--- config.mk ---
export PLATFORM = ihp-sg13g2
export DESIGN_NAME = cpu_sequencer
export DESIGN_NICKNAME = d
export VERILOG_FILES = /design/src/rtl/cpu_sequencer.sv
export SDC_FILE = /design/constraint.sdc
export NUM_CORES = 1
export LEC_CHECK = 0
export ABC_AREA = 1
export BUFFER_PORTS_ARGS = -buffer_cell sg13g2_buf_2
export CORE_UTILIZATION = 45
export CTS_CLUSTER_DIAMETER = 60
export DETAILED_ROUTE_END_ITERATION = 7
export GPL_ROUTABILITY_DRIVEN = 0
export GPL_TIMING_DRIVEN = 0
export PLACE_DENSITY_LB_ADDON = 0.08
export SYNTH_ARGS = -nofsm -noshare
export SYNTH_HDL_FRONTEND = slang
export SYNTH_SLANG_ARGS = --single-unit
--- constraint.sdc ---
create_clock -name clk -period 1.9 [get_ports clk]
set_clock_uncertainty 0.05 [all_clocks]
set_input_delay 0.19 -clock clk [delete_from_list [all_inputs] [get_ports clk]]
set_output_delay 0.19 -clock clk [all_outputs]
set_load 0.02 [all_outputs]
--- src/rtl/cpu_sequencer.sv ---
// cpu_sequencer: multi-cycle CPU control core (fetch/decode, ALU handshake, regfile, PC, NZCV); define CPU_ILLEGAL_TRAP_EN to trap illegal opcodes
module cpu_sequencer #(
  parameter int DATA_W = 32,
  parameter int REG_AW = 4,
  parameter int IMM_W = 9,
  parameter int PC_W = 9,
  parameter int ALU_LAT = 1,
  localparam int INSTR_W = 5 + 2 * REG_AW + IMM_W
) (
  input  logic               clk,
  input  logic               rst,
  output logic               imem_req,
  output logic [PC_W-1:0]    imem_addr,
  input  logic [INSTR_W-1:0] imem_rdata,
  input  logic               imem_ack,
  output logic               dmem_req,
  output logic               dmem_we,
  output logic [IMM_W-1:0]   dmem_addr,
  output logic [DATA_W-1:0]  dmem_wdata,
  input  logic [DATA_W-1:0]  dmem_rdata,
  input  logic               dmem_ack,
  output logic               alu_en,
  output logic [4:0]         alu_op,
  output logic [DATA_W-1:0]  alu_a,
  output logic [DATA_W-1:0]  alu_b,
  input  logic [DATA_W-1:0]  alu_result,
  input  logic [3:0]         alu_flags,
  output logic [PC_W-1:0]    pc,
  output logic [3:0]         flags,
  output logic               retire,
  output logic               halted,
  output logic               trap
);
  localparam int NREGS = 2 ** REG_AW;
  localparam int CW = $clog2(ALU_LAT + 1);
  typedef enum logic [2:0] {FETCH, DECODE, ALU_WAIT, MEM, EXEC, HALT, TRAP} state_t;
  state_t state_q, state_d;
  logic [INSTR_W-1:0] instr_q, instr_d;
  logic [PC_W-1:0] pc_q, pc_d, pc_inc, imm_pc, next_pc;
  logic [3:0] flags_q, flags_d;
  logic [CW-1:0] cnt_q, cnt_d;
  logic imem_req_q, imem_req_d, dmem_req_q, dmem_req_d, dmem_we_q, dmem_we_d;
  logic alu_en_q, alu_en_d, retire_q, retire_d, wr_en, done;
  logic [IMM_W-1:0] dmem_addr_q, dmem_addr_d;
  logic [DATA_W-1:0] dmem_wdata_q, dmem_wdata_d, alu_a_q, alu_a_d, alu_b_q, alu_b_d, wr_data;
  logic [4:0] alu_op_q, alu_op_d, op;
  logic [DATA_W-1:0] rf_q [NREGS];
  logic [REG_AW-1:0] rd, rs;
  logic [IMM_W-1:0] imm;
  assign op = instr_q[INSTR_W-1 -: 5];
  assign rd = instr_q[IMM_W+REG_AW +: REG_AW];
  assign rs = instr_q[IMM_W +: REG_AW];
  assign imm = instr_q[IMM_W-1:0];
  assign pc_inc = pc_q + 1'b1;
  assign imm_pc = PC_W'(imm);
  always_comb begin
    state_d = state_q;
    instr_d = instr_q;
    pc_d = pc_q;
    flags_d = flags_q;
    cnt_d = cnt_q;
    imem_req_d = imem_req_q;
    dmem_req_d = dmem_req_q;
    dmem_we_d = dmem_we_q;
    dmem_addr_d = dmem_addr_q;
    dmem_wdata_d = dmem_wdata_q;
    alu_en_d = 1'b0;
    alu_op_d = alu_op_q;
    alu_a_d = alu_a_q;
    alu_b_d = alu_b_q;
    retire_d = 1'b0;
    wr_en = 1'b0;
    wr_data = alu_result;
    done = 1'b0;
    next_pc = pc_inc;
    case (state_q)
      FETCH: begin
        imem_req_d = !(imem_req_q && imem_ack);
        if (imem_req_q && imem_ack) begin
          instr_d = imem_rdata;
          state_d = DECODE;
        end
      end
      DECODE: begin
        if (op >= 5'd1 && op <= 5'd18) begin
          alu_en_d = 1'b1;
          alu_op_d = op;
          alu_a_d = rf_q[rs];
          alu_b_d = rf_q[imm[REG_AW-1:0]];
          cnt_d = '0;
          state_d = ALU_WAIT;
        end else if (op == 5'd20 || op == 5'd21) begin
          dmem_req_d = 1'b1;
          dmem_we_d = op == 5'd21;
          dmem_addr_d = imm;
          dmem_wdata_d = rf_q[rs];
          state_d = MEM;
        end else if (op == 5'd25)
          state_d = HALT;
`ifdef CPU_ILLEGAL_TRAP_EN
        else if (op == 5'd0 || op > 5'd25)
          state_d = TRAP;
`endif
        else
          state_d = EXEC;
      end
      ALU_WAIT: begin
        cnt_d = cnt_q + 1'b1;
        if (cnt_q == CW'(ALU_LAT)) begin
          done = 1'b1;
          flags_d = alu_flags;
          wr_en = op != 5'd18;
        end
      end
      MEM: begin
        if (dmem_ack) begin
          dmem_req_d = 1'b0;
          done = 1'b1;
          wr_en = !dmem_we_q;
          wr_data = dmem_rdata;
        end
      end
      EXEC: begin
        done = 1'b1;
        wr_en = op == 5'd22;
        wr_data = rf_q[rs];
        next_pc = (op == 5'd23 || (op == 5'd24 && rf_q[rd] == rf_q[rs])) ? imm_pc : pc_inc;
      end
      default: ;
    endcase
    if (done) begin
      state_d = FETCH;
      imem_req_d = 1'b1;
      retire_d = 1'b1;
      pc_d = next_pc;
    end
  end
  always_ff @(posedge clk) begin
    if (rst) begin
      state_q <= FETCH;
      instr_q <= '0;
      pc_q <= '0;
      flags_q <= '0;
      cnt_q <= '0;
      imem_req_q <= 1'b0;
      dmem_req_q <= 1'b0;
      dmem_we_q <= 1'b0;
      dmem_addr_q <= '0;
      dmem_wdata_q <= '0;
      alu_en_q <= 1'b0;
      alu_op_q <= '0;
      alu_a_q <= '0;
      alu_b_q <= '0;
      retire_q <= 1'b0;
      for (int i = 0; i < NREGS; i++) rf_q[i] <= '0;
    end else begin
      state_q <= state_d;
      instr_q <= instr_d;
      pc_q <= pc_d;
      flags_q <= flags_d;
      cnt_q <= cnt_d;
      imem_req_q <= imem_req_d;
      dmem_req_q <= dmem_req_d;
      dmem_we_q <= dmem_we_d;
      dmem_addr_q <= dmem_addr_d;
      dmem_wdata_q <= dmem_wdata_d;
      alu_en_q <= alu_en_d;
      alu_op_q <= alu_op_d;
      alu_a_q <= alu_a_d;
      alu_b_q <= alu_b_d;
      retire_q <= retire_d;
      if (wr_en) rf_q[rd] <= wr_data;
    end
  end
  assign imem_req = imem_req_q;
  assign imem_addr = pc_q;
  assign dmem_req = dmem_req_q;
  assign dmem_we = dmem_we_q;
  assign dmem_addr = dmem_addr_q;
  assign dmem_wdata = dmem_wdata_q;
  assign alu_en = alu_en_q;
  assign alu_op = alu_op_q;
  assign alu_a = alu_a_q;
  assign alu_b = alu_b_q;
  assign pc = pc_q;
  assign flags = flags_q;
  assign retire = retire_q;
  assign halted = state_q == HALT;
`ifdef CPU_ILLEGAL_TRAP_EN
  assign trap = state_q == TRAP;
`else
  assign trap = 1'b0;
`endif
endmodule
Word-level counts from Yosys, hierarchy flattened
Memory sizes are Yosys's and may differ from the RTL's. A register that Yosys moved wholly into a read port is not among the register bits.
Cells that the tools add are included.
Storage, ports and cells
  flip-flop bits (word level): 122
  memory bits (writable): 512
  bits of input ports: 94
  output and inout bits: 139
  memories: 1
Cells by class
  add/subtract/negate cells: 2
  order comparisons: 2
  equal/unequal tests: 18
  multiplexer cells: 37
  bitwise operators: 2
  reductions and logical operators: 22
Memories
  rf_q: depth 16, bits a word 32, rd ports 3, clocked after memory_dff 3, wr ports 16, RTL line 47  | logic [DATA_W-1:0] rf_q [NREGS];
Operator list (count)
  $mux 32: 2
  $pmux 32 s2: 1
  $eq 32x32->1: 1
  $reduce_or 32->1: 1
  $eq 5x5->1 const B: 6
  $mux 4: 5
  $mux 1: 19
  $mux 9: 2
  $ne 2x2->1 const B: 5
  $reduce_and 2->1: 5
  $add 9x1->9 const B: 1
  $mux 3: 3
  $reduce_bool 2->1: 4
  $eq 3x2->1 const B: 2
  $eq 3x3->1 const B: 2
  $pmux 1 s3: 2
  $pmux 3 s2: 1
  $ge 5x1->1 const B: 1
  $le 5x5->1 const B: 1
  $ne 5x5->1 const B: 1
  $pmux 1 s2: 2
  $reduce_and 4->1: 1
  $reduce_or 2->1: 2
  $eq 3x1->1 const B: 1
  7 further kinds: 12

Logic depth before layout (Yosys ltp)
Gate-level depths: netlist of run 1.
  word-level depth: 8
  gate-level depth with buffers: 24
  gate-level depth less buffers: 19

Worst setup path before layout of run 1
OpenSTA, ideal clock, no wires.
  path type: register -> register
  start: register (tool-made name)
  end: register pc_q[4] (netlist: imem_addr[4])
  setup time: 119 ps
  arrival time: 1720 ps
  required time: 1731 ps
  slack: 11 ps
  stages on the path, launching flop included: 23
  period minus slack after synthesis: 1889 ps
  cell sequence: dfrbpq_1 > buf_16 > inv_8 > buf_16 > buf_16 > buf_16 > buf_16 > buf_16 > o21ai_1 > nand3_1 > nand2_2 > nand2_2 > nand2_2 > xor2_1 > nand3_1 > nor2_2 > nand3_1 > buf_8 > nand2_2 > buf_16 > nand2_2 > nand3_1 > nand2_2
RTL lines
  end signal: assignment: RTL line 159  | pc_q <= pc_d;
  end: declaration: RTL line 39  | logic [PC_W-1:0] pc_q, pc_d, pc_inc, imm_pc, next_pc;

==> results of run 1 <==
## cells in the final DEF, fill, tap and decap left out, drive strengths merged
master,netlist,layout
a21o,8,8
a21oi,522,522
a221oi,1,1
a22oi,52,52
and2,27,27
and3,1,1
antennanp,0,2
buf,648,1819
dfrbpq,674,674
dlygate4sd3,0,28
inv,580,626
nand2,1743,1743
nand2b,16,16
nand3,859,859
nand3b,6,6
nand4,1,1
nor2,89,89
nor2b,39,39
nor3,20,20
nor4,2,2
o21ai,1036,1036
tiehi,1,674
tielo,1,1
xnor2,13,13
xor2,4,4
## layer usage
layer | up-vias | global-route usage (%)
Metal1 | 24400 | -
Metal2 | 27100 | 49.8
Metal3 | 7403 | 41.1
Metal4 | 2155 | 14.5
Metal5 | - | 4.58
## logic make-up (layout without fill, tap and decap cells)
logic type      count (synthesis)  in the layout  synth area share, %
compound gates               1619           1619                 17.6
xor+xnor                       17             17                0.293
buf+inv                      1228           2473                 16.2
flops                         674            674                 39.2
other cells                     2            677               0.0172
simple gates                 2803           2803                 26.7
## through the flow
step	hold slack (ns)	worst slack (ns)	setup TNS (ns)	instance area (um^2)
detailed placement	0.229	-3.59	-843.45	94800
global placement	0.227	-1.45	-169.34	91200
CTS	0.0115	-1.32	-268.76	110000
global route	0.0221	-1.27	-216.58	115000
finish	0.103	-1.23	-163.96	115000
floorplan	0.237	0.0110	0	89100
## worst max path at each step
stage                     startpoint      endpoint  slack [ns]  cells past startpoint
after floorplan                 flop  imem_addr[4]        0.01                     22
after global placement          flop  imem_addr[2]       -1.45                     18
after detailed placement        flop  imem_addr[3]       -3.59                     26
after CTS                       flop  imem_addr[3]       -1.32                     27
after global routing            flop  imem_addr[5]       -1.27                     23
final                           flop  imem_addr[3]       -1.23                     20
## state kept, by name, summed over array words and instances, names as in the netlist, 5 cells and up, named ones only
signal      count
rf_q          512
imem_addr       9
dmem_addr       9
dmem_wdata     32
instr_q        22
alu_b          32
alu_a          32
alu_op          5
## area by class of cell
cell class	count	area, um^2	share of cell area [%]
Multi-Input combinational cell	4439	37900	33.1
Sequential cell	674	33000	28.8
Timing Repair Buffer	1014	14600	12.8
Buffer	632	11700	10.2
Clock buffer	201	8810	7.69
Tie cell	675	4900	4.27
Inverter	580	3300	2.88
Clock inverter	46	339	0.296
Antenna cell	2	10.9	0.00949
## timing repair
item                                    in CTS  in global routing
pin swaps                                   56                 98
hold buffers                                28                  0
endpoints found under the hold margin       38                  0
setup buffers                              128                130
resized for setup                          780                566
endpoints found under the setup margin     624                640
## worst max-delay path, cell delays in order (launching register included)
cell and delay (ns):
dfrbpq_1 0.17, buf_4 0.12, buf_4 0.12, buf_2 0.20
buf_2 0.21, buf_2 0.26, nand3_1 0.10, nand2_1 0.07
nand2_1 0.05, nand2_2 0.16, nor2_2 0.14, nand3_1 0.25
nor2_2 0.19, nand3_1 0.37, buf_8 0.18, buf_16 0.08
nand2_2 0.04, buf_8 0.10, nand2_2 0.04, nand3_1 0.07
nand2_2 0.04
## power by group through the flow
stage / Clock, uW / Combinational [uW] / Sequential (uW)
after global routing: 21700 / 33900 / 20400
after global placement: 0 / 24800 / 20500
final: 21300 / 34700 / 20300
after floorplan: 0 / 12900 / 20600
after CTS: 21000 / 30100 / 20300
after detailed placement: 0 / 27400 / 20500
==> impl_results.md, run 1 <==
* Fin nets at 8,278
* Top routing layer used: Metal5
* CP startpoint kind: flop
* Clock transition at path regs at 0.02 ns
* Metal3 WL post-DR at 187,000 um
* Metal4 wire len at 107,000 um
* Outcome: finished, violations left
* Clk Latency, worst-skew pair at 0.42 ns
* Share of cells above drive strength 1 at 19.4%
* Sequential share of the synthesized area at 39.2%
* Fin crit share at 165%
* CTS sink count at 674
* Max-fanout violation count at 3
* Initial antenna violation count at 4
* Switching share of power at 38.3%
* Routed len/inst at 57.7 um
* Slew Limit Fails at 0
* Die area at 0.219 mm^2
* Worst vdd ir at 37.7 mV
* Final Critical Period at 3.13 ns
* HPWL Detailed at 371,000 um
* Worst r2r path cells at 20
* Worst rel slew slack at 72.8%
* Reg power frac at 26.6%
* GRT Residual Overflow at 0
* TritonCTS clock tree: built
* Hold endpoint: rf_q[15][26]
* Synthesized area at 0.0842 mm^2
* YS warnings at 1
* Cell Count, Final, Fillers Out at 8,263
* Placed cell count at 7,745
* RSZ-0062 raised after global routing: yes
* P&R area growth vs syn at 36.1%
* H-tree depth at 5
* Synth top area share at 39.2%
* Synth cell types at 35
* Die X at 468 um
* Post-synthesis area per instance at 13.3 um^2
* Sw power at 29,200 uW
* Worst Path Required at 2.16 ns
* Inserted Clock Buffers at 168
* GRT Total Usage at 27.1%
* DRT antenna net count at 0
* Slew @ Worst Pin at 0.683 ns
* Max_cap viols at 0
* Detailed-route via count at 61,100
* Cell taking the most area after synthesis: dfrbpq_1
* Failing checks: fanout limit, setup timing
* Most instantiated cells after synthesis: 1,686 x nand2_1, 1,036 x o21ai_1, 859 x nand3_1
* Top-count cell post-synth: nand2_1
* Hold_sp: dmem_rdata[26]
* I/O pin count at 233
* Final setup margin at -1.23 ns
* Die Ht at 468 um
* Hold depth at 6
* Total core area at 0.186 mm^2
* WL Metal2 at 148,000 um
* Number of iterations in the first detailed-routing pass at 6
* Hold Path Class: in2reg
* Post-layout power at 76,400 uW
* Detailed-route wire length at 476,000 um
* Clock power share at 27.9%
* Mapped Cells at 6,343
* Crit path kind: reg2reg
* Final Hold Viols at 0
* DRC viols at 0
* 1st-iter DRT viols at 10,200
* Peak Freq at 319 MHz
* Arrival @ worst endpoint at 3.39 ns
* PD cells at 666 mW/mm^2
* Initial Util at 45.3%
* Tapcells at 0
* Port bufs at 230
* Main synth FF type: dfrbpq_1
* End of the worst register-to-register path: imem_addr[3]
* Fill cells at 10,000
* Pleak at 5.41 uW
* First-pass GRT wire length at 592,000 um
* Power Internal at 47,100 uW
* CTS root buf: buf_16
* R2R Setup Slk at -1.23 ns
* Vias per inst at 7.39
* Yosys reg bits at 674
* Crit end category: flop
* Core Util, Final at 61.6%
* Pin count of the biggest net entering global routing at 17
* Synth top area cells: dfrbpq_1 39%, nand2_1 15%, o21ai_1 11%
* Row Count at 114
* Critical path peak fanout at 8
* Clk buf depth at 4
* Logic pwr share at 45.5%
* Number of global-route vias before repair at 52,100
* Final setup violation count at 587
No activity file was read; power rests on OpenSTA's default activity.
==> run 2, diff against run 1 <==
==> constraint.sdc (replaced) <==
create_clock -name clk -period 3 [get_ports clk]
set_clock_uncertainty 0.05 [all_clocks]
set_input_delay 0.3 -clock clk [delete_from_list [all_inputs] [get_ports clk]]
set_output_delay 0.3 -clock clk [all_outputs]
set_load 0.02 [all_outputs]
==> impl_results.md, run 2 (synthesis results as in run 1) <==
* Slew Limit Fails at 0
* Clk Latency, worst-skew pair at 0.43 ns
* RSZ-0062 raised after global routing: yes
* Worst r2r path cells at 10
* Worst slack at placement at -2.49 ns
* Most common cell after layout, fill and taps aside: nand2_1
* Clk buf depth at 4
* PD cells at 431 mW/mm^2
* Number of global-route vias before repair at 51,600
* Row Count at 114
* Die area at 0.219 mm^2
* 1st-iter DRT viols at 10,600
* Vias per inst at 7.42
* Routed len/inst at 57.8 um
* CP Cell Sequence: buf_1, buf_1, buf_1, buf_1, buf_1, buf_1, a22oi_1, a21oi_1, a22oi_1, a21oi_1
* P&R area growth vs syn at 30.2%
* Final setup margin at -0.164 ns
* Number of iterations in the first detailed-routing pass at 8
* Detailed-route via count at 60,400
* Hold endpoint: dmem_req
* Tapcells at 0
* I/O pin count at 233
* Commonest non-fill, non-tap cells in the layout: 1,666 x nand2_1, 1,036 x o21ai_1, 859 x nand3_1
* Port bufs at 230
* Die Ht at 468 um
* Fin crit share at 105%
* End of the worst register-to-register path: alu_b[0]
* Outcome: finished, violations left
* Final Critical Period at 3.16 ns
* Final Hold Viols at 0
* Hold_sp: rst
* Pleak at 5.56 uW
* Reg-to-Reg Start: instr_q[2]
* Initial antenna violation count at 5
* CTS root buf: buf_16
* Inserted Clock Buffers at 168
* DRT antenna net count at 0
* CP startpoint: instr_q[2]
* Arrival @ worst endpoint at 3.41 ns
* CP dominant cell by count: buf_1
* Critical path peak fanout at 8
* Fin nets at 8,147
* GRT Total Usage at 26.9%
* WL Metal2 at 148,000 um
* Fill cells at 10,400
* Slew @ Worst Pin at 0.733 ns
* Crit path kind: reg2reg
* DP Area at 0.0948 mm^2
* CTS sink count at 674
* Biggest register: rf_q
* Worst rel slew slack at 70.8%
* Failing checks: fanout limit, setup timing
* Crit end category: flop
* Peak Freq at 316 MHz
* Max FFs per register at 512
* Detailed-route wire length at 470,000 um
* GRT Residual Overflow at 0
* Clock transition at path regs at 0.02 ns
* Share of cells above drive strength 1 at 15.3%
* Hold Path Class: in2reg
* DRC viols at 0
* Top routing layer used: Metal5
* Total core area at 0.186 mm^2
* Hold depth at 2
* Metal4 wire len at 103,000 um
* Die X at 468 um
* Design Area, Final at 0.110 mm^2
* Worst Path Required at 3.25 ns
* CP max-delay cell: buf_1
* Worst vdd ir at 15.7 mV
* H-tree depth at 5
* R2R Setup Slk at -0.16 ns
* First-pass GRT wire length at 587,000 um
* Pin count of the biggest net entering global routing at 17
* Max-fanout violation count at 2
* Metal3 WL post-DR at 186,000 um
* Max_cap viols at 0
* Initial Util at 45.3%
* Setup_tns at -1.43 ns
* CP startpoint kind: flop
* HPWL Detailed at 371,000 um
* TritonCTS clock tree: built
* Worst path max stage delay at 0.57 ns
* Final setup violation count at 16
-- run 2: cell count changes in the layout (fill, tap and decap cells not counted), moves of 4 or more --
cell	before	now
buf_1	447	623
nand2_1	1626	1666
buf_4	183	94
inv_4	20	15
nor2_1	62	66
dlygate4sd3_1	28	24
nor2_2	27	23
antennanp	2	8
buf_2	478	431
nand2_2	117	77
buf_16	354	338
a21oi_2	14	6
buf_8	357	206
a21oi_1	508	516
-- run 2: report_power, final --
| group | internal [uW] | total, uW | switching (uW) |
|---|---|---|---|
| Combinational | 6790 | 20900 | 14100 |
| Clock | 9480 | 13500 | 4030 |
| Sequential | 12700 | 12900 | 135 |
-- run 2: per-stage QoR --
stage | power [uW] | util (%) | cells | hold WS (ns)
floorplan | 21200 | - | 7016 | 0.237
global placement | 28700 | 49.0 | 7246 | 0.227
detailed placement | 30300 | 50.9 | 7745 | 0.229
CTS | 44500 | 57.4 | 8058 | 0.00556
global route | 47000 | 58.9 | 8138 | 0.00915
finish | 47200 | 58.9 | 8138 | 0.0891
-- run 2: area by class of cell --
| class | instances | area, um^2 | share of cell area (%) |
|---|---|---|---|
| multi-input combinational | 4439 | 37700 | 34.4 |
| sequential | 674 | 33000 | 30.1 |
| buffer | 643 | 11000 | 10.0 |
| timing repair buffer | 872 | 10600 | 9.66 |
| clock buffer | 201 | 8810 | 8.03 |
| tie | 675 | 4900 | 4.47 |
| inverter | 580 | 3290 | 3.00 |
| clock inverter | 46 | 339 | 0.309 |
| antenna | 8 | 43.5 | 0.0397 |
-- run 2: routing by layer --
metal	track usage, %	vias up
Metal5	4.37	-
Metal4	13.7	2109
Metal3	41.0	7189
Metal2	49.9	27000
Metal1	-	24100
-- run 2: how the worst max path moves through the flow --
stage                   endpoint  cells past startpoint
floorplan           imem_addr[4]                     22
global placement    imem_addr[2]                     18
detailed placement  imem_addr[3]                     26
CTS                 imem_addr[3]                     27
global route        imem_addr[5]                     26
finish                  alu_b[0]                     10
-- run 2: critical path: cells and delay by family (launching register included) --
family | cells | cell delay [ns]
buffers and inverters | 6 | 2.01
flip-flops | 1 | 0.17
AO/OA/AOI/OAI | 4 | 0.79
-- run 2: repair_timing --
action / CTS / global route
pin swaps: 27 / 70
endpoints found under the setup margin: 424 / 12
hold buffers: 24 / 0
setup buffers: 44 / 76
gates cloned: 0 / 0
endpoints found under the hold margin: 30 / 0
gates resized for setup: 429 / 220
